===== src/rtl/fpq_pkg.sv =====
// Shared codes and helpers for the frame-priority queue transmit path.
// Timetable codes, frame classes, scheduler states, MTU.
package fpq_pkg;

    typedef enum logic [1:0] {
        T_DEF = 2'b00,
        T_MAR = 2'b01,
        T_PCF = 2'b10,
        T_TT  = 2'b11
    } tt_code_e;

    typedef enum logic [1:0] {
        C_NONE = 2'b00,
        C_TT   = 2'b01,
        C_BE   = 2'b10,
        C_RC   = 2'b11
    } class_e;

    typedef enum logic {
        S_IDLE = 1'b0,
        S_BUSY = 1'b1
    } sched_state_e;

    localparam int MTU_VAL = 95;

    function automatic logic [3:0] rr_next(
        input logic [3:0] idx,
        input int         n
    );
        return (int'(idx) == n - 1) ? 4'd0 : idx + 4'd1;
    endfunction

endpackage


===== src/rtl/fpq_tx_scheduler_if.sv =====
// Launch/done handshake between the scheduler and the MAC transmitter.
// master = scheduler, slave = transmitter.
interface fpq_tx_if;
    import fpq_pkg::*;

    logic       tx_start;
    logic [1:0] tx_class;
    logic [3:0] tx_index;
    logic [7:0] tx_len;
    logic       tx_done;

    modport master (
        output tx_start, tx_class, tx_index, tx_len,
        input  tx_done
    );

    modport slave (
        input  tx_start, tx_class, tx_index, tx_len,
        output tx_done
    );

endinterface


===== src/rtl/fpq_rr_pick.sv =====
// N-wide round-robin picker: first eligible index at or after ptr, wrapping.
// Picks the eligible entry with the smallest forward distance from ptr.
module fpq_rr_pick #(
    parameter int N = 2
) (
    input  logic [N-1:0] elig,
    input  logic [3:0]   ptr,
    output logic         found,
    output logic [3:0]   idx
);

    int best_d;
    int d;

    always_comb begin
        found  = 1'b0;
        idx    = '0;
        best_d = N;
        d      = 0;
        for (int j = 0; j < N; j++) begin
            if (j >= int'(ptr)) d = j - int'(ptr);
            else                d = j + N - int'(ptr);
            if (elig[j] && d < best_d) begin
                best_d = d;
                found  = 1'b1;
                idx    = 4'(j);
            end
        end
    end

endmodule


===== src/rtl/fpq_tx_scheduler.sv =====
// TT/RC/BE transmit scheduler with RR arbitration, timeout and optional
// RC BAG policing (enabled by defining FPQ_RC_BAG_POLICE_EN).
module fpq_tx_scheduler
    import fpq_pkg::*;
#(
    parameter int         N_RC       = 2,
    parameter int         N_BE       = 2,
    parameter logic [7:0] BAG_VAL    = 8'd16,
    parameter logic [11:0] TX_TIMEOUT = 12'd1600
) (
    input  logic              clk,
    input  logic              rst,
    input  logic [1:0]        cur_state,
    input  logic [7:0]        cnt_for_TT,
    input  logic [7:0]        cnt_for_RC,
    input  logic              tt_req,
    input  logic [7:0]        tt_len,
    input  logic [N_RC-1:0]   rc_req,
    input  logic [8*N_RC-1:0] rc_len,
    input  logic [N_BE-1:0]   be_req,
    input  logic [8*N_BE-1:0] be_len,
    input  logic              bag_tick,
    fpq_tx_if.master          tx,
    output logic              deq_tt,
    output logic [N_RC-1:0]   deq_rc,
    output logic [N_BE-1:0]   deq_be,
    output logic              busy,
    output logic              tx_abort,
    output logic              err_timeout
);

    sched_state_e state, state_n;

    logic [11:0]     tmo;
    logic [3:0]      rr_rc, rr_be;
    logic            tt_elig;
    logic [N_RC-1:0] rc_elig;
    logic [N_BE-1:0] be_elig;
    logic            rc_found, be_found;
    logic [3:0]      rc_idx, be_idx;

    logic            grant, abort_now;
    class_e          g_class;
    logic [3:0]      g_idx;
    logic [7:0]      g_len;

    logic            start_q;
    logic [1:0]      class_q;
    logic [3:0]      idx_q;
    logic [7:0]      len_q;

    assign tt_elig = tt_req && (cur_state == T_TT)
                  && (tt_len != 8'd0)
                  && (cnt_for_TT >= tt_len);

    for (genvar i = 0; i < N_RC; i++) begin : g_rc
        logic [7:0] len;
        logic       bag_ok;
        assign len = rc_len[8*i +: 8];
`ifdef FPQ_RC_BAG_POLICE_EN
        logic [7:0] bag_cnt;
        // A grant reload beats a same-cycle tick.
        always_ff @(posedge clk) begin
            if (rst)
                bag_cnt <= '0;
            else if (grant && g_class == C_RC
                     && rc_idx == 4'(i))
                bag_cnt <= BAG_VAL;
            else if (bag_tick && bag_cnt != 8'd0)
                bag_cnt <= bag_cnt - 8'd1;
        end
        assign bag_ok = (bag_cnt == 8'd0);
`else
        assign bag_ok = 1'b1;
`endif
        assign rc_elig[i] = rc_req[i] && (len != 8'd0)
                         && (cnt_for_RC >= len) && bag_ok;
    end

`ifndef FPQ_RC_BAG_POLICE_EN
    logic unused_bag_tick;
    assign unused_bag_tick = bag_tick;
`endif

    for (genvar j = 0; j < N_BE; j++) begin : g_be
        logic [7:0] len;
        assign len = be_len[8*j +: 8];
        assign be_elig[j] = be_req[j] && (len != 8'd0)
                         && (cur_state == T_DEF);
    end

    fpq_rr_pick #(.N(N_RC)) u_rc_pick (
        .elig  (rc_elig),
        .ptr   (rr_rc),
        .found (rc_found),
        .idx   (rc_idx)
    );

    fpq_rr_pick #(.N(N_BE)) u_be_pick (
        .elig  (be_elig),
        .ptr   (rr_be),
        .found (be_found),
        .idx   (be_idx)
    );

    always_ff @(posedge clk) begin
        if (rst) state <= S_IDLE;
        else     state <= state_n;
    end

    always_comb begin
        state_n   = state;
        grant     = 1'b0;
        abort_now = 1'b0;
        g_class   = C_NONE;
        g_idx     = '0;
        g_len     = '0;
        unique case (state)
            S_IDLE: begin
                if (tt_elig) begin
                    grant   = 1'b1;
                    g_class = C_TT;
                    g_len   = tt_len;
                end else if (rc_found) begin
                    grant   = 1'b1;
                    g_class = C_RC;
                    g_idx   = rc_idx;
                    g_len   = 8'(rc_len >> {rc_idx, 3'b000});
                end else if (be_found) begin
                    grant   = 1'b1;
                    g_class = C_BE;
                    g_idx   = be_idx;
                    g_len   = 8'(be_len >> {be_idx, 3'b000});
                end
                if (grant) state_n = S_BUSY;
            end
            S_BUSY: begin
                // Done wins over a same-cycle expiry.
                if (tx.tx_done) begin
                    state_n = S_IDLE;
                end else if (tmo == 12'd0) begin
                    abort_now = 1'b1;
                    state_n   = S_IDLE;
                end
            end
            default: state_n = S_IDLE;
        endcase
    end

    always_ff @(posedge clk) begin
        if (rst) begin
            tmo         <= '0;
            rr_rc       <= '0;
            rr_be       <= '0;
            start_q     <= 1'b0;
            class_q     <= '0;
            idx_q       <= '0;
            len_q       <= '0;
            deq_tt      <= 1'b0;
            deq_rc      <= '0;
            deq_be      <= '0;
            tx_abort    <= 1'b0;
            err_timeout <= 1'b0;
        end else begin
            start_q  <= grant;
            tx_abort <= abort_now;
            deq_tt   <= grant && g_class == C_TT;
            deq_rc   <= (grant && g_class == C_RC)
                      ? N_RC'(1) << rc_idx : '0;
            deq_be   <= (grant && g_class == C_BE)
                      ? N_BE'(1) << be_idx : '0;
            if (abort_now) err_timeout <= 1'b1;
            if (grant) begin
                class_q <= g_class;
                idx_q   <= g_idx;
                len_q   <= g_len;
                tmo     <= TX_TIMEOUT;
            end else if (state == S_BUSY && !tx.tx_done
                         && tmo != 12'd0) begin
                tmo <= tmo - 12'd1;
            end
            if (grant && g_class == C_RC)
                rr_rc <= rr_next(rc_idx, N_RC);
            if (grant && g_class == C_BE)
                rr_be <= rr_next(be_idx, N_BE);
        end
    end

    assign tx.tx_start = start_q;
    assign tx.tx_class = class_q;
    assign tx.tx_index = idx_q;
    assign tx.tx_len   = len_q;
    assign busy        = (state == S_BUSY);

endmodule


===== src/flat_wrapper.sv =====
// flat-port wrapper written by rule: the top's interface ports become plain ports
module fpq_tx_scheduler_flat import fpq_pkg::*;
#(
    parameter int         N_RC       = 2,
    parameter int         N_BE       = 2,
    parameter logic [7:0] BAG_VAL    = 8'd16,
    parameter logic [11:0] TX_TIMEOUT = 12'd1600
)
  (clk, rst, cur_state, cnt_for_TT, cnt_for_RC, tt_req, tt_len, rc_req, rc_len, be_req, be_len, bag_tick, deq_tt, deq_rc, deq_be, busy, tx_abort, err_timeout, tx_tx_start, tx_tx_class, tx_tx_index, tx_tx_len, tx_tx_done);
  fpq_tx_if tx_i ();
  input  logic clk;
  input  logic rst;
  input  logic [1:0] cur_state;
  input  logic [7:0] cnt_for_TT;
  input  logic [7:0] cnt_for_RC;
  input  logic tt_req;
  input  logic [7:0] tt_len;
  input  logic [N_RC-1:0] rc_req;
  input  logic [8*N_RC-1:0] rc_len;
  input  logic [N_BE-1:0] be_req;
  input  logic [8*N_BE-1:0] be_len;
  input  logic bag_tick;
  output logic deq_tt;
  output logic [N_RC-1:0] deq_rc;
  output logic [N_BE-1:0] deq_be;
  output logic busy;
  output logic tx_abort;
  output logic err_timeout;
  output wire logic [$bits(tx_i.tx_start)-1:0] tx_tx_start;
  output wire logic [$bits(tx_i.tx_class)-1:0] tx_tx_class;
  output wire logic [$bits(tx_i.tx_index)-1:0] tx_tx_index;
  output wire logic [$bits(tx_i.tx_len)-1:0] tx_tx_len;
  input wire logic [$bits(tx_i.tx_done)-1:0] tx_tx_done;
  assign tx_tx_start = tx_i.tx_start;
  assign tx_tx_class = tx_i.tx_class;
  assign tx_tx_index = tx_i.tx_index;
  assign tx_tx_len = tx_i.tx_len;
  assign tx_i.tx_done = tx_tx_done;
  fpq_tx_scheduler #(.N_RC(N_RC), .N_BE(N_BE), .BAG_VAL(BAG_VAL), .TX_TIMEOUT(TX_TIMEOUT)) u_core (.clk(clk), .rst(rst), .cur_state(cur_state), .cnt_for_TT(cnt_for_TT), .cnt_for_RC(cnt_for_RC), .tt_req(tt_req), .tt_len(tt_len), .rc_req(rc_req), .rc_len(rc_len), .be_req(be_req), .be_len(be_len), .bag_tick(bag_tick), .tx(tx_i), .deq_tt(deq_tt), .deq_rc(deq_rc), .deq_be(deq_be), .busy(busy), .tx_abort(tx_abort), .err_timeout(err_timeout));
endmodule

===== config.mk =====
export PLATFORM = ihp-sg13g2
export DESIGN_NAME = fpq_tx_scheduler_flat
export DESIGN_NICKNAME = d
export VERILOG_FILES = /design/src/rtl/fpq_pkg.sv /design/src/rtl/fpq_tx_scheduler_if.sv /design/src/rtl/fpq_rr_pick.sv /design/src/rtl/fpq_tx_scheduler.sv /design/src/flat_wrapper.sv
export SDC_FILE = /design/constraint.sdc
export NUM_CORES = 1
export LEC_CHECK = 0
export BUFFER_PORTS_ARGS = -buffer_cell sg13g2_buf_2
export CAP_MARGIN = 40
export CORE_MARGIN = 20
export CORE_UTILIZATION = 47
export DETAILED_ROUTE_END_ITERATION = 10
export PLACE_DENSITY_LB_ADDON = 0.05
export SYNTH_ARGS = -nofsm -noshare
export SYNTH_HDL_FRONTEND = slang
export SYNTH_SLANG_ARGS = --single-unit
export TNS_END_PERCENT = 10

===== constraint.sdc =====
create_clock -name clk -period 1.45 [get_ports clk]
set_input_delay 0.29 -clock clk [delete_from_list [all_inputs] [get_ports clk]]
set_output_delay 0.29 -clock clk [all_outputs]
set_load 0.02 [all_outputs]

Word level (Yosys, flattened, before mapping)
Cells that the tools add are included.
{ "totals": {"reg_bits": 43, "output_inout_bits": 23} }
{ "op_classes": {"order_cmp": 11, "n_mux": 40, "n_shift": 4, "n_reduce_logical": 33, "add_sub_neg": 11, "eq_ne": 6, "n_bitwise": 3} }
{ "ops": {"columns": ["cell", "count"], "rows": [
  ["32-bit two-way mux", 6],
  ["32-bit by 3-bit less-than comparator with 1-bit output (second input constant)", 2],
  ["32-bit less-than comparator", 2],
  ["8-bit nonzero test", 5],
  ["8-bit two-way mux", 4],
  ["16-bit by 4-bit >> shifter with 8-bit output", 2],
  ["8-bit greater-or-equal comparator", 3],
  ["11-bit two-way mux", 2],
  ["1-bit logical AND", 20],
  ["4-bit two-way mux", 5],
  ["1-bit by 4-bit subtractor with 5-bit output (first input constant)", 4],
  ["2-bit by 4-bit subtractor with 5-bit output (first input constant)", 4],
  ["1-bit two-way mux", 18],
  ["1-bit by 4-bit greater-or-equal comparator with 1-bit output (first input constant)", 4],
  ["12-bit logical NOT", 1],
  ["12-bit nonzero test", 1],
  ["12-bit by 1-bit subtractor with 12-bit output (second input constant)", 1],
  ["2-bit two-way mux", 4],
  ["2-bit equality test (second input constant)", 3],
  ["2-bit OR reduction", 3],
  ["1-bit by 1-bit adder with 2-bit output (second input constant)", 2],
  ["1-bit by 1-bit left shift with 2-bit output (first input constant)", 2],
  ["1-bit NOT", 3],
  ["1-bit equality test (second input constant)", 2],
  ["5 further kinds", 5]
]} }

Logic depth before layout (Yosys ltp)
Gate-level depths: netlist of run 1.
{ "depth": {"depth_word": 16, "depth_mapped": 9, "depth_no_buf": 8} }

Hierarchy
A second synthesis of run 1 with hierarchy kept.
{ "hier_totals": {"hier_cells": 378, "hier_area_um2": 5359.3} }
{ "by_module_without_submodules": {"columns": ["mod", "area_each_um2", "seq_area_each_um2", "cells_per_inst", "n_inst"], "rows": [
  ["fpq_tx_scheduler", 5199.6, 2106.5, 360, 1],
  ["fpq_rr_pick", 79.8, 0.0, 9, 2]
]} }

Worst setup path before layout of run 1
Ideal clock, no wire load.
{ "synth_timing": {"path_kind": "input to register", "start": "input rc_len[2]", "end": "register u_core.len_q[2] (netlist: u_core.tx.tx_len[2])", "n_path_buf": 1, "arrival_time_ns": 1.276, "required_time_ns": 1.322, "setup_slack_ns": 0.045, "path_stages": 9, "cell_sequence": "nand3b_1 > nand3_1 > a221oi_1 > o21ai_1 > a221oi_1 > a21o_2 > buf_4 > nand3b_1 > o21ai_1"} }
{ "synth_via": {"elab_chain_cells": 12, "elab_cells_between_ends": 19, "classes_between": "order compare (2); shift (1); mux (11); reduce/logical (5)"} }
{ "synth_lines": {"columns": ["element", "line_no", "rtl"], "rows": [
  ["start, declared", "flat_wrapper.sv:19", "input logic [8*N_RC-1:0] rc_len;"],
  ["parallel branches: the longest is 12 deep, another holds 32-bit less-than comparator", null, null],
  ["end signal, assigned", "fpq_tx_scheduler.sv:176", "len_q <= g_len;"],
  ["end, declared", "fpq_tx_scheduler.sv:50", "logic [7:0] len_q;"]
]} }
Parallel ways; which one is timed is not known. The select of a mux whose other input is x is not followed.
A chain may end at the register's enable or synchronous reset.

Worst setup path after layout of run 1
{ "layout_timing": {"start": "input rc_len[4]", "end": "register u_core.len_q[7] (netlist: u_core.tx.tx_len[7])"} }
{ "layout_via": {"elab_chain_cells": 12, "elab_cells_between_ends": 19, "classes_between": "order compare (2); shift (1); mux (11); reduce/logical (5)"} }
{ "layout_lines": {"columns": ["element", "line_no", "rtl"], "rows": [
  ["parallel branches: the longest is 2 deep, another holds 8-bit greater-or-equal comparator", null, null],
  ["1-bit logical AND (*)", "fpq_tx_scheduler.sv:77", "&& (cnt_for_RC >= len) && bag_ok;"],
  ["1-bit logical AND (*)", "fpq_rr_pick.sv:23", "if (elig[j] && d < best_d) begin"],
  ["32-bit two-way mux", "fpq_rr_pick.sv:23", null],
  ["32-bit less-than comparator", "fpq_rr_pick.sv:23", null],
  ["1-bit logical AND", "fpq_rr_pick.sv:23", null],
  ["1-bit two-way mux", "fpq_rr_pick.sv:23", null],
  ["16-bit by 4-bit >> shifter with 8-bit output or 1-bit two-way mux (tied branches)", "fpq_tx_scheduler.sv:128, fpq_tx_scheduler.sv:124", null],
  ["8-bit two-way mux or 1-bit two-way mux (tied branches)", "fpq_tx_scheduler.sv:124, fpq_tx_scheduler.sv:120", null],
  ["8-bit two-way mux or 1-bit two-way mux (tied branches)", "fpq_tx_scheduler.sv:120, fpq_tx_scheduler.sv:118", null],
  ["8-bit two-way mux or 1-bit two-way mux (tied branches)", "fpq_tx_scheduler.sv:118", "unique case (state)"]
]} }
Mark *: on every way between the ends. The select of a mux whose other input is x is not followed.

==> results of run 1 <==
## area by class of cell
type	instances	area, µm²	share of cell area
clock inverter	6	32.7	0.00507
tie	37	269	0.0417
clock buffer	9	131	0.0203
sequential	34	1670	0.259
timing repair buffer	201	1790	0.279
multi-input combinational	224	2410	0.375
inverter	23	136	0.0211
## flip-flops by register name (all words and copies together), names as in the netlist
register / count
u_core.busy: 1
u_core.deq_be: 2
u_core.deq_rc: 2
u_core.deq_tt: 1
u_core.err_timeout: 1
u_core.rr_be: 1
u_core.rr_rc: 1
u_core.tmo: 12
u_core.tx.tx_class: 2
u_core.tx.tx_index: 1
u_core.tx.tx_len: 8
u_core.tx.tx_start: 1
u_core.tx_abort: 1
## where the power goes
| part | total, W | switching [W] | internal, W |
|---|---|---|---|
| combinational | 0.000614 | 0.000320 | 0.000294 |
| sequential | 0.00141 | 0.0000322 | 0.00138 |
| clock | 0.000465 | 0.000226 | 0.000239 |
| total | 0.00249 | 0.000578 | 0.00191 |
## logic make-up (layout without fill, tap and decap cells)
family                    Yosys count  in the layout  synth area share
xor gates and xnor gates            7              7            0.0236
other                               2             37           0.00337
and+or+nand+nor                   127            127             0.285
buffers and inverters              34            239            0.0573
AOI/OAI and AO/OA                  81             81             0.206
DFF                                34             34             0.387
muxes                               9              9            0.0379
## metrics by stage
stage | util | cells
after floorplan | - | 329
after global placement | 0.699 | 509
after detailed placement | 0.699 | 509
after CTS | 0.722 | 525
after global routing | 0.743 | 534
final | 0.743 | 534
## Yosys cell counts (12+ instances only)
library cell,number
dfrbpq_1,34
o21ai_1,33
nor2_1,22
inv_1,21
nand2b_1,17
a221oi_1,16
nor3_1,16
a21oi_1,13
nand2_1,12
nand3b_1,12
nor2b_1,12
nor4_1,12
## layout by cell type, fill, tap and decap left out, drive strengths merged, types with 2 or more instances in the layout
cell,count
nand2,13
a21o,12
tiehi,34
inv,29
a22oi,5
nor3,18
or2,2
tielo,3
nand3,4
a21oi,15
nand2b,18
nand3b,12
nor4,14
xnor2,6
nor2,22
o21ai,33
buf,210
a221oi,16
dfrbpq,34
and2,4
nor2b,13
nand4,5
mux2,9
## per-layer routing
metal	track usage	up-vias	part of all wire
Metal1	-	1535	-
Metal5	0	-	0
Metal4	0	0	0.022
Metal2	0.228	1249	0.56
Metal3	0.133	48	0.42
## how the worst min path moves through the flow
stage                               startpoint                         endpoint  slack, ns  cells past startpoint
2_1_floorplan      u_core.tmo[11]$_SDFFE_PP0P_       u_core.tx_abort$_SDFF_PP0_       0.27                      1
5_1_grt                                    rst       u_core.tmo[9]$_SDFFE_PP0P_       0.21                      2
3_5_place_dp   u_core.err_timeout$_SDFFE_PP0P_  u_core.err_timeout$_SDFFE_PP0P_       0.29                      2
3_3_place_gp   u_core.err_timeout$_SDFFE_PP0P_  u_core.err_timeout$_SDFFE_PP0P_       0.29                      2
6_report                                   rst       u_core.tmo[9]$_SDFFE_PP0P_       0.22                      2
4_1_cts                                    rst       u_core.tmo[9]$_SDFFE_PP0P_       0.22                      2
## repair_timing
item,in CTS,in global routing
gates resized for setup,3,13
setup buffers,1,9
pin swaps,5,12
hold buffers,0,0
endpoints found under the setup margin,23,29
## worst max-delay path, stage by stage
cell      delay (ns)
buf_16          0.06
nor2b_2         0.07
a221oi_1        0.13
nand4_1         0.16
o21ai_1         0.23
buf_1           0.12
and2_1          0.09
a21oi_2         0.11
buf_1           0.11
a221oi_1        0.17
o21ai_1         0.09
==> run_summary.xml, run 1 <==
<?xml version="1.0" encoding="UTF-8"?>
<metrics>
  <group name="floorplanning">
    <metric name="start_util" unit="">0.497</metric>
    <metric name="core-area" unit="mm²">0.00867</metric>
    <metric name="die_area" unit="mm²">0.0184</metric>
    <metric name="die-height" unit="µm">136</metric>
    <metric name="dieWidth" unit="µm">136</metric>
    <metric name="floorplan.tapcells" unit="">0</metric>
    <metric name="num_io_pins" unit="">90</metric>
    <metric name="fp-row-count" unit="">24</metric>
  </group>
  <group name="sta">
    <metric name="finalSetupViolations" unit="">19</metric>
    <metric name="timing.setup.tns" unit="ns">-0.568</metric>
    <metric name="fin_ws" unit="ns">-0.0714</metric>
    <metric name="final-max-slew-violation-count" unit="">0</metric>
    <metric name="clock-skew-final" unit="ns">0.00334</metric>
    <metric name="max_freq" unit="GHz">0.657</metric>
    <metric name="max-slew-margin-rel" unit="">0.905</metric>
    <metric name="worstMarginPinSlew" unit="ns">0.238</metric>
    <metric name="period_needed" unit="ns">1.52</metric>
    <metric name="fin_crit_sh" unit="">1.05</metric>
    <metric name="timing_hold_violations_final" unit="">0</metric>
    <metric name="drv_fanout" unit="">0</metric>
    <metric name="rsz0062_at_grt" unit="">true</metric>
    <metric name="fin_hold_ws" unit="ns">0.223</metric>
  </group>
  <group name="setup_path">
    <metric name="cp.required" unit="ns">1.55</metric>
    <metric name="r2r_end" unit="">u_core.tmo[9]$_SDFFE_PP0P_</metric>
    <metric name="critPathKind" unit="">input pin to flip-flop</metric>
    <metric name="regToRegStartpoint" unit="">u_core.tmo[7]$_SDFFE_PP0P_</metric>
    <metric name="cp.arrival" unit="ns">1.62</metric>
    <metric name="regToRegSetupSlack" unit="ns">0.04</metric>
    <metric name="timing.critical_path.fanout_max" unit="">7</metric>
    <metric name="crit_start" unit="">rc_len[4]</metric>
    <metric name="r2r_cells" unit="">8</metric>
    <metric name="crit_end" unit="">u_core.tx.tx_len[7]$_SDFFE_PP0P_</metric>
    <metric name="crit_path_end_kind" unit="">flip-flop</metric>
    <metric name="cp-start-kind" unit="">input pin</metric>
  </group>
  <group name="layout">
    <metric name="finalNetCount" unit="">597</metric>
    <metric name="share_of_layout_cells_above_drive_strength_1" unit="">0.238</metric>
    <metric name="final_instance_area" unit="mm²">0.00644</metric>
    <metric name="fillCellCount" unit="">444</metric>
    <metric name="area_growth_syn_to_layout" unit="%">49.7</metric>
    <metric name="number_of_inserted_diodes" unit="">0</metric>
  </group>
  <group name="clock_tree">
    <metric name="clock_latency" unit="ns">0.22</metric>
    <metric name="cts.clk_slew.worst_paths" unit="ns">0.04</metric>
    <metric name="ctsRootBufferMaster" unit="">buf_4</metric>
    <metric name="tritoncts.num_buffers" unit="">9</metric>
    <metric name="tritoncts" unit="">done</metric>
    <metric name="cts_max_path_buffers" unit="">2</metric>
    <metric name="cts.htree.levels" unit="">3</metric>
    <metric name="tritoncts_num_sinks" unit="">34</metric>
  </group>
  <group name="hold_path">
    <metric name="hold_class" unit="">input pin to flip-flop</metric>
  </group>
  <group name="place">
    <metric name="dpl-instance-area" unit="mm²">0.00606</metric>
    <metric name="io_buffer_count" unit="">85</metric>
    <metric name="final_weighted_congestion_in_routability_driven_placement" unit="">0.582</metric>
    <metric name="preCtsSetupSlack" unit="ns">-0.283</metric>
    <metric name="post-dp-hpwl" unit="mm">9.60</metric>
  </group>
  <group name="global_routing">
    <metric name="vias_in_the_first_global_route" unit="">2872</metric>
    <metric name="grt_remaining_overflow" unit="">0</metric>
    <metric name="grt_first_pass_wirelength" unit="mm">17.8</metric>
    <metric name="antenna_violations_before_repair" unit="">0</metric>
    <metric name="grt.total_usage" unit="">0.0873</metric>
    <metric name="grt_max_degree" unit="">9</metric>
  </group>
  <group name="routing">
    <metric name="vias" unit="">2832</metric>
    <metric name="avg_vias_per_cell" unit="">5.30</metric>
    <metric name="drtIter0Drc" unit="">165</metric>
    <metric name="wl_metal2" unit="mm">6.44</metric>
    <metric name="post-route-drc-count" unit="">0</metric>
    <metric name="metal3WireLength" unit="mm">4.85</metric>
    <metric name="postRouteAntennaNets" unit="">0</metric>
    <metric name="detailroute.wirelength.metal4" unit="µm">258</metric>
    <metric name="postRouteWirelength" unit="mm">11.6</metric>
    <metric name="firstDrtPassIters" unit="">4</metric>
    <metric name="detail_route.wl_per_cell" unit="µm">21.6</metric>
  </group>
  <group name="synthesis">
    <metric name="netlist_area" unit="mm²">0.00430</metric>
    <metric name="synth_largest_area_cell" unit="">dfrbpq_1</metric>
    <metric name="syn_avg_cell_area" unit="µm²">14.6</metric>
    <metric name="netlist.area_leader.share" unit="">0.387</metric>
    <metric name="synth-seq-cells" unit="">34</metric>
    <metric name="ys_types" unit="">38</metric>
    <metric name="most_common_flop_cell_mapped_by_yosys" unit="">dfrbpq_1</metric>
    <metric name="netlist_top_cells_area" unit="">dfrbpq_1 (39%), o21ai_1 (7.0%), a221oi_1 (5.4%)</metric>
    <metric name="syn-instance-count" unit="">294</metric>
    <metric name="synth.yosys.warnings" unit="">1</metric>
    <metric name="synth-seq-area-share" unit="">0.387</metric>
  </group>
  <group name="power_and_ir_drop">
    <metric name="worst_vdd_ir" unit="mV">4.42</metric>
    <metric name="pwr_density_cell" unit="mW/mm²">386</metric>
    <metric name="power_leakage" unit="nW">171</metric>
    <metric name="p_total" unit="W">0.00249</metric>
  </group>
  <group name="outcome">
    <metric name="outcome" unit="">finished with violations</metric>
    <metric name="failing_checks" unit="">negative setup slack</metric>
  </group>
  <group name="job">
    <metric name="drv_cap" unit="">0</metric>
  </group>
</metrics>
Note: power is estimated with default switching activity, not from simulation.
==> inputs of run 2 (changes only) <==
--- a/config.mk
+++ b/config.mk
@@ -5,12 +5,14 @@
 export SDC_FILE = /design/constraint.sdc
 export NUM_CORES = 1
 export LEC_CHECK = 0
+export ABC_CLOCK_PERIOD_IN_PS = 1450
 export BUFFER_PORTS_ARGS = -buffer_cell sg13g2_buf_2
 export CAP_MARGIN = 40
 export CORE_MARGIN = 20
 export CORE_UTILIZATION = 47
 export DETAILED_ROUTE_END_ITERATION = 10
 export PLACE_DENSITY_LB_ADDON = 0.05
+export SKIP_CTS_REPAIR_TIMING = 1
 export SYNTH_ARGS = -nofsm -noshare
 export SYNTH_HDL_FRONTEND = slang
 export SYNTH_SLANG_ARGS = --single-unit
==> run 2 against run 1 <==
Compared with the run above: the flow still finishes with violations (negative setup slack); utilization is 0.27 points lower; count of clock-buffer cells in the layout unchanged; global-route usage about the same; flip-flop and latch count did not move; wire length decreased by 1.7%; first-iteration DRC count up 19%; hold slack improved by 0.0025 ns; sequential power hardly changed; clock skew is essentially flat; register-to-register slack is essentially flat; clock power about the same; sequential share of layout area rose by 0.095 points; largest power group unchanged.
==> run_summary.xml, run 2 (synthesis gave the netlist of run 1 again) <==
<?xml version="1.0" encoding="UTF-8"?>
<metrics>
  <group name="clock_tree">
    <metric name="tritoncts.num_buffers" unit="">9</metric>
    <metric name="cts.htree.levels" unit="">3</metric>
    <metric name="cts.clk_slew.worst_paths" unit="ns">0.04</metric>
    <metric name="tritoncts_num_sinks" unit="">34</metric>
    <metric name="tritoncts" unit="">done</metric>
    <metric name="clock_latency" unit="ns">0.22</metric>
    <metric name="cts_max_path_buffers" unit="">2</metric>
    <metric name="ctsRootBufferMaster" unit="">buf_4</metric>
  </group>
  <group name="setup_path">
    <metric name="timing.critical_path.fanout_max" unit="">8</metric>
    <metric name="cell_depth_of_the_worst_setup_path" unit="">11</metric>
    <metric name="critical_path.n_buffers_inverters" unit="">3</metric>
    <metric name="crit_path_end_kind" unit="">flip-flop</metric>
    <metric name="worst_path_largest_cell_delay" unit="ns">0.24</metric>
    <metric name="crit_slowest_cell" unit="">o21ai_1</metric>
    <metric name="critPathKind" unit="">input pin to flip-flop</metric>
    <metric name="cp.arrival" unit="ns">1.62</metric>
    <metric name="r2r_cells" unit="">8</metric>
    <metric name="timing.critical_path.cells" unit="">buf_16 &gt; nor2b_2 &gt; a221oi_1 &gt; nand4_1 &gt; o21ai_1 &gt; buf_1 &gt; and2_1 &gt; a21oi_2 &gt; buf_1 &gt; a221oi_1 &gt; o21ai_1</metric>
    <metric name="cp.required" unit="ns">1.55</metric>
    <metric name="cp-start-kind" unit="">input pin</metric>
    <metric name="cpLargestDelayFamily" unit="">compound AO/OA/AOI/OAI gates</metric>
  </group>
  <group name="place">
    <metric name="io_buffer_count" unit="">85</metric>
    <metric name="dp_cells" unit="">509</metric>
    <metric name="final_weighted_congestion_in_routability_driven_placement" unit="">0.582</metric>
    <metric name="post-dp-hpwl" unit="mm">9.60</metric>
  </group>
  <group name="power_and_ir_drop">
    <metric name="power_leakage" unit="nW">173</metric>
    <metric name="worst_vdd_ir" unit="mV">4.22</metric>
    <metric name="pwr_density_cell" unit="mW/mm²">387</metric>
  </group>
  <group name="layout">
    <metric name="multiInputGateArea" unit="mm²">0.00241</metric>
    <metric name="largest_register_ff_count" unit="">12</metric>
    <metric name="sequential_cell_area" unit="mm²">0.00167</metric>
    <metric name="layoutNonFillerInstCount" unit="">531</metric>
    <metric name="number_of_inserted_diodes" unit="">0</metric>
    <metric name="largest_register" unit="">u_core.tmo</metric>
    <metric name="fillCellCount" unit="">444</metric>
    <metric name="share_of_layout_cells_above_drive_strength_1" unit="">0.237</metric>
    <metric name="most-common-layout-cells" unit="">buf_1 (99), buf_2 (87), dfrbpq_1 (34), tiehi (34), o21ai_1 (33)</metric>
    <metric name="finalNetCount" unit="">594</metric>
    <metric name="layout_commonest_cell" unit="">buf_1</metric>
    <metric name="area_growth_syn_to_layout" unit="%">49.1</metric>
  </group>
  <group name="sta">
    <metric name="timing_hold_violations_final" unit="">0</metric>
    <metric name="drv_fanout" unit="">0</metric>
    <metric name="rsz0062_at_grt" unit="">true</metric>
    <metric name="clock-skew-final" unit="ns">0.00310</metric>
    <metric name="period_needed" unit="ns">1.52</metric>
    <metric name="worstMarginPinSlew" unit="ns">0.247</metric>
    <metric name="final-max-slew-violation-count" unit="">0</metric>
    <metric name="finalSetupViolations" unit="">19</metric>
    <metric name="fin_ws" unit="ns">-0.0662</metric>
    <metric name="max_freq" unit="GHz">0.660</metric>
    <metric name="max-slew-margin-rel" unit="">0.901</metric>
    <metric name="fin_crit_sh" unit="">1.05</metric>
    <metric name="fin_hold_ws" unit="ns">0.226</metric>
  </group>
  <group name="global_routing">
    <metric name="vias_in_the_first_global_route" unit="">2865</metric>
    <metric name="grt_max_degree" unit="">9</metric>
    <metric name="antenna_violations_before_repair" unit="">0</metric>
    <metric name="grt_first_pass_wirelength" unit="mm">17.7</metric>
    <metric name="grt_remaining_overflow" unit="">0</metric>
    <metric name="grt.total_usage" unit="">0.0871</metric>
  </group>
  <group name="routing">
    <metric name="post-route-drc-count" unit="">0</metric>
    <metric name="detailroute.wirelength.metal4" unit="µm">197</metric>
    <metric name="drtIter0Drc" unit="">196</metric>
    <metric name="avg_vias_per_cell" unit="">5.32</metric>
    <metric name="wl_metal2" unit="mm">6.35</metric>
    <metric name="detail_route.wl_per_cell" unit="µm">21.4</metric>
    <metric name="metal3WireLength" unit="mm">4.77</metric>
    <metric name="postRouteAntennaNets" unit="">0</metric>
    <metric name="postRouteWirelength" unit="mm">11.4</metric>
    <metric name="firstDrtPassIters" unit="">4</metric>
    <metric name="dr.max_layer_used" unit="">Metal5</metric>
    <metric name="vias" unit="">2825</metric>
  </group>
  <group name="outcome">
    <metric name="failing_checks" unit="">negative setup slack</metric>
    <metric name="outcome" unit="">finished with violations</metric>
  </group>
  <group name="floorplanning">
    <metric name="floorplan.tapcells" unit="">0</metric>
    <metric name="fp-row-count" unit="">24</metric>
    <metric name="die_area" unit="mm²">0.0184</metric>
    <metric name="core-area" unit="mm²">0.00867</metric>
    <metric name="die-height" unit="µm">136</metric>
    <metric name="num_io_pins" unit="">90</metric>
    <metric name="start_util" unit="">0.497</metric>
    <metric name="dieWidth" unit="µm">136</metric>
  </group>
  <group name="hold_path">
    <metric name="hold_class" unit="">input pin to flip-flop</metric>
    <metric name="holdPathStages" unit="">2</metric>
  </group>
  <group name="job">
    <metric name="drv_cap" unit="">0</metric>
  </group>
</metrics>
run 2: cell types whose count changed in the layout (fill, tap and decap cells not counted):
cell and delta:
buf_1 -2, nor2b_2 -1, nor2b_1 +1, buf_2 -1
nand2_2 +1, nand2_1 -1
run 2: report_power, final:
part	internal [W]	switching, W
Clock	0.000239	0.000224
Combinational	0.000292	0.000318
Sequential	0.00138	0.0000322
Total	0.00191	0.000574
run 2: final timing paths:
kind / from / to / slack, ns
max: rc_len[4] / u_core.tx.tx_len[3]$_SDFFE_PP0P_ / -0.07
min: rst / u_core.tmo[9]$_SDFFE_PP0P_ / 0.23
max reg2reg: u_core.tmo[1]$_SDFFE_PP0P_ / u_core.tmo[9]$_SDFFE_PP0P_ / 0.03
min reg2reg: u_core.err_timeout$_SDFFE_PP0P_ / u_core.err_timeout$_SDFFE_PP0P_ / 0.30
run 2: metrics by stage:
stage	worst slack [ns]	setup TNS, ns	total power (W)	utilization	area, µm²
floorplan	0.0451	0	0.00173	-	4560
global placement	-0.267	-6.96	0.00198	0.699	6060
detailed placement	-0.283	-7.00	0.00200	0.699	6060
CTS	-0.0482	-0.564	0.00246	0.718	6220
global route	-0.184	-2.49	0.00260	0.741	6420
finish	-0.0662	-0.700	0.00248	0.741	6420
run 2: final cells by class:
cell class	count	area share
multi-input combinational	224	0.376
timing repair buffer	198	0.276
sequential	34	0.260
tie	37	0.0418
inverter	23	0.0212
clock buffer	9	0.0204
clock inverter	6	0.00509
run 2: per-layer routing:
layer | vias to the layer above | global-route usage
Metal5 | - | 0
Metal4 | 3 | 0
Metal3 | 49 | 0.133
Metal2 | 1244 | 0.227
Metal1 | 1529 | -
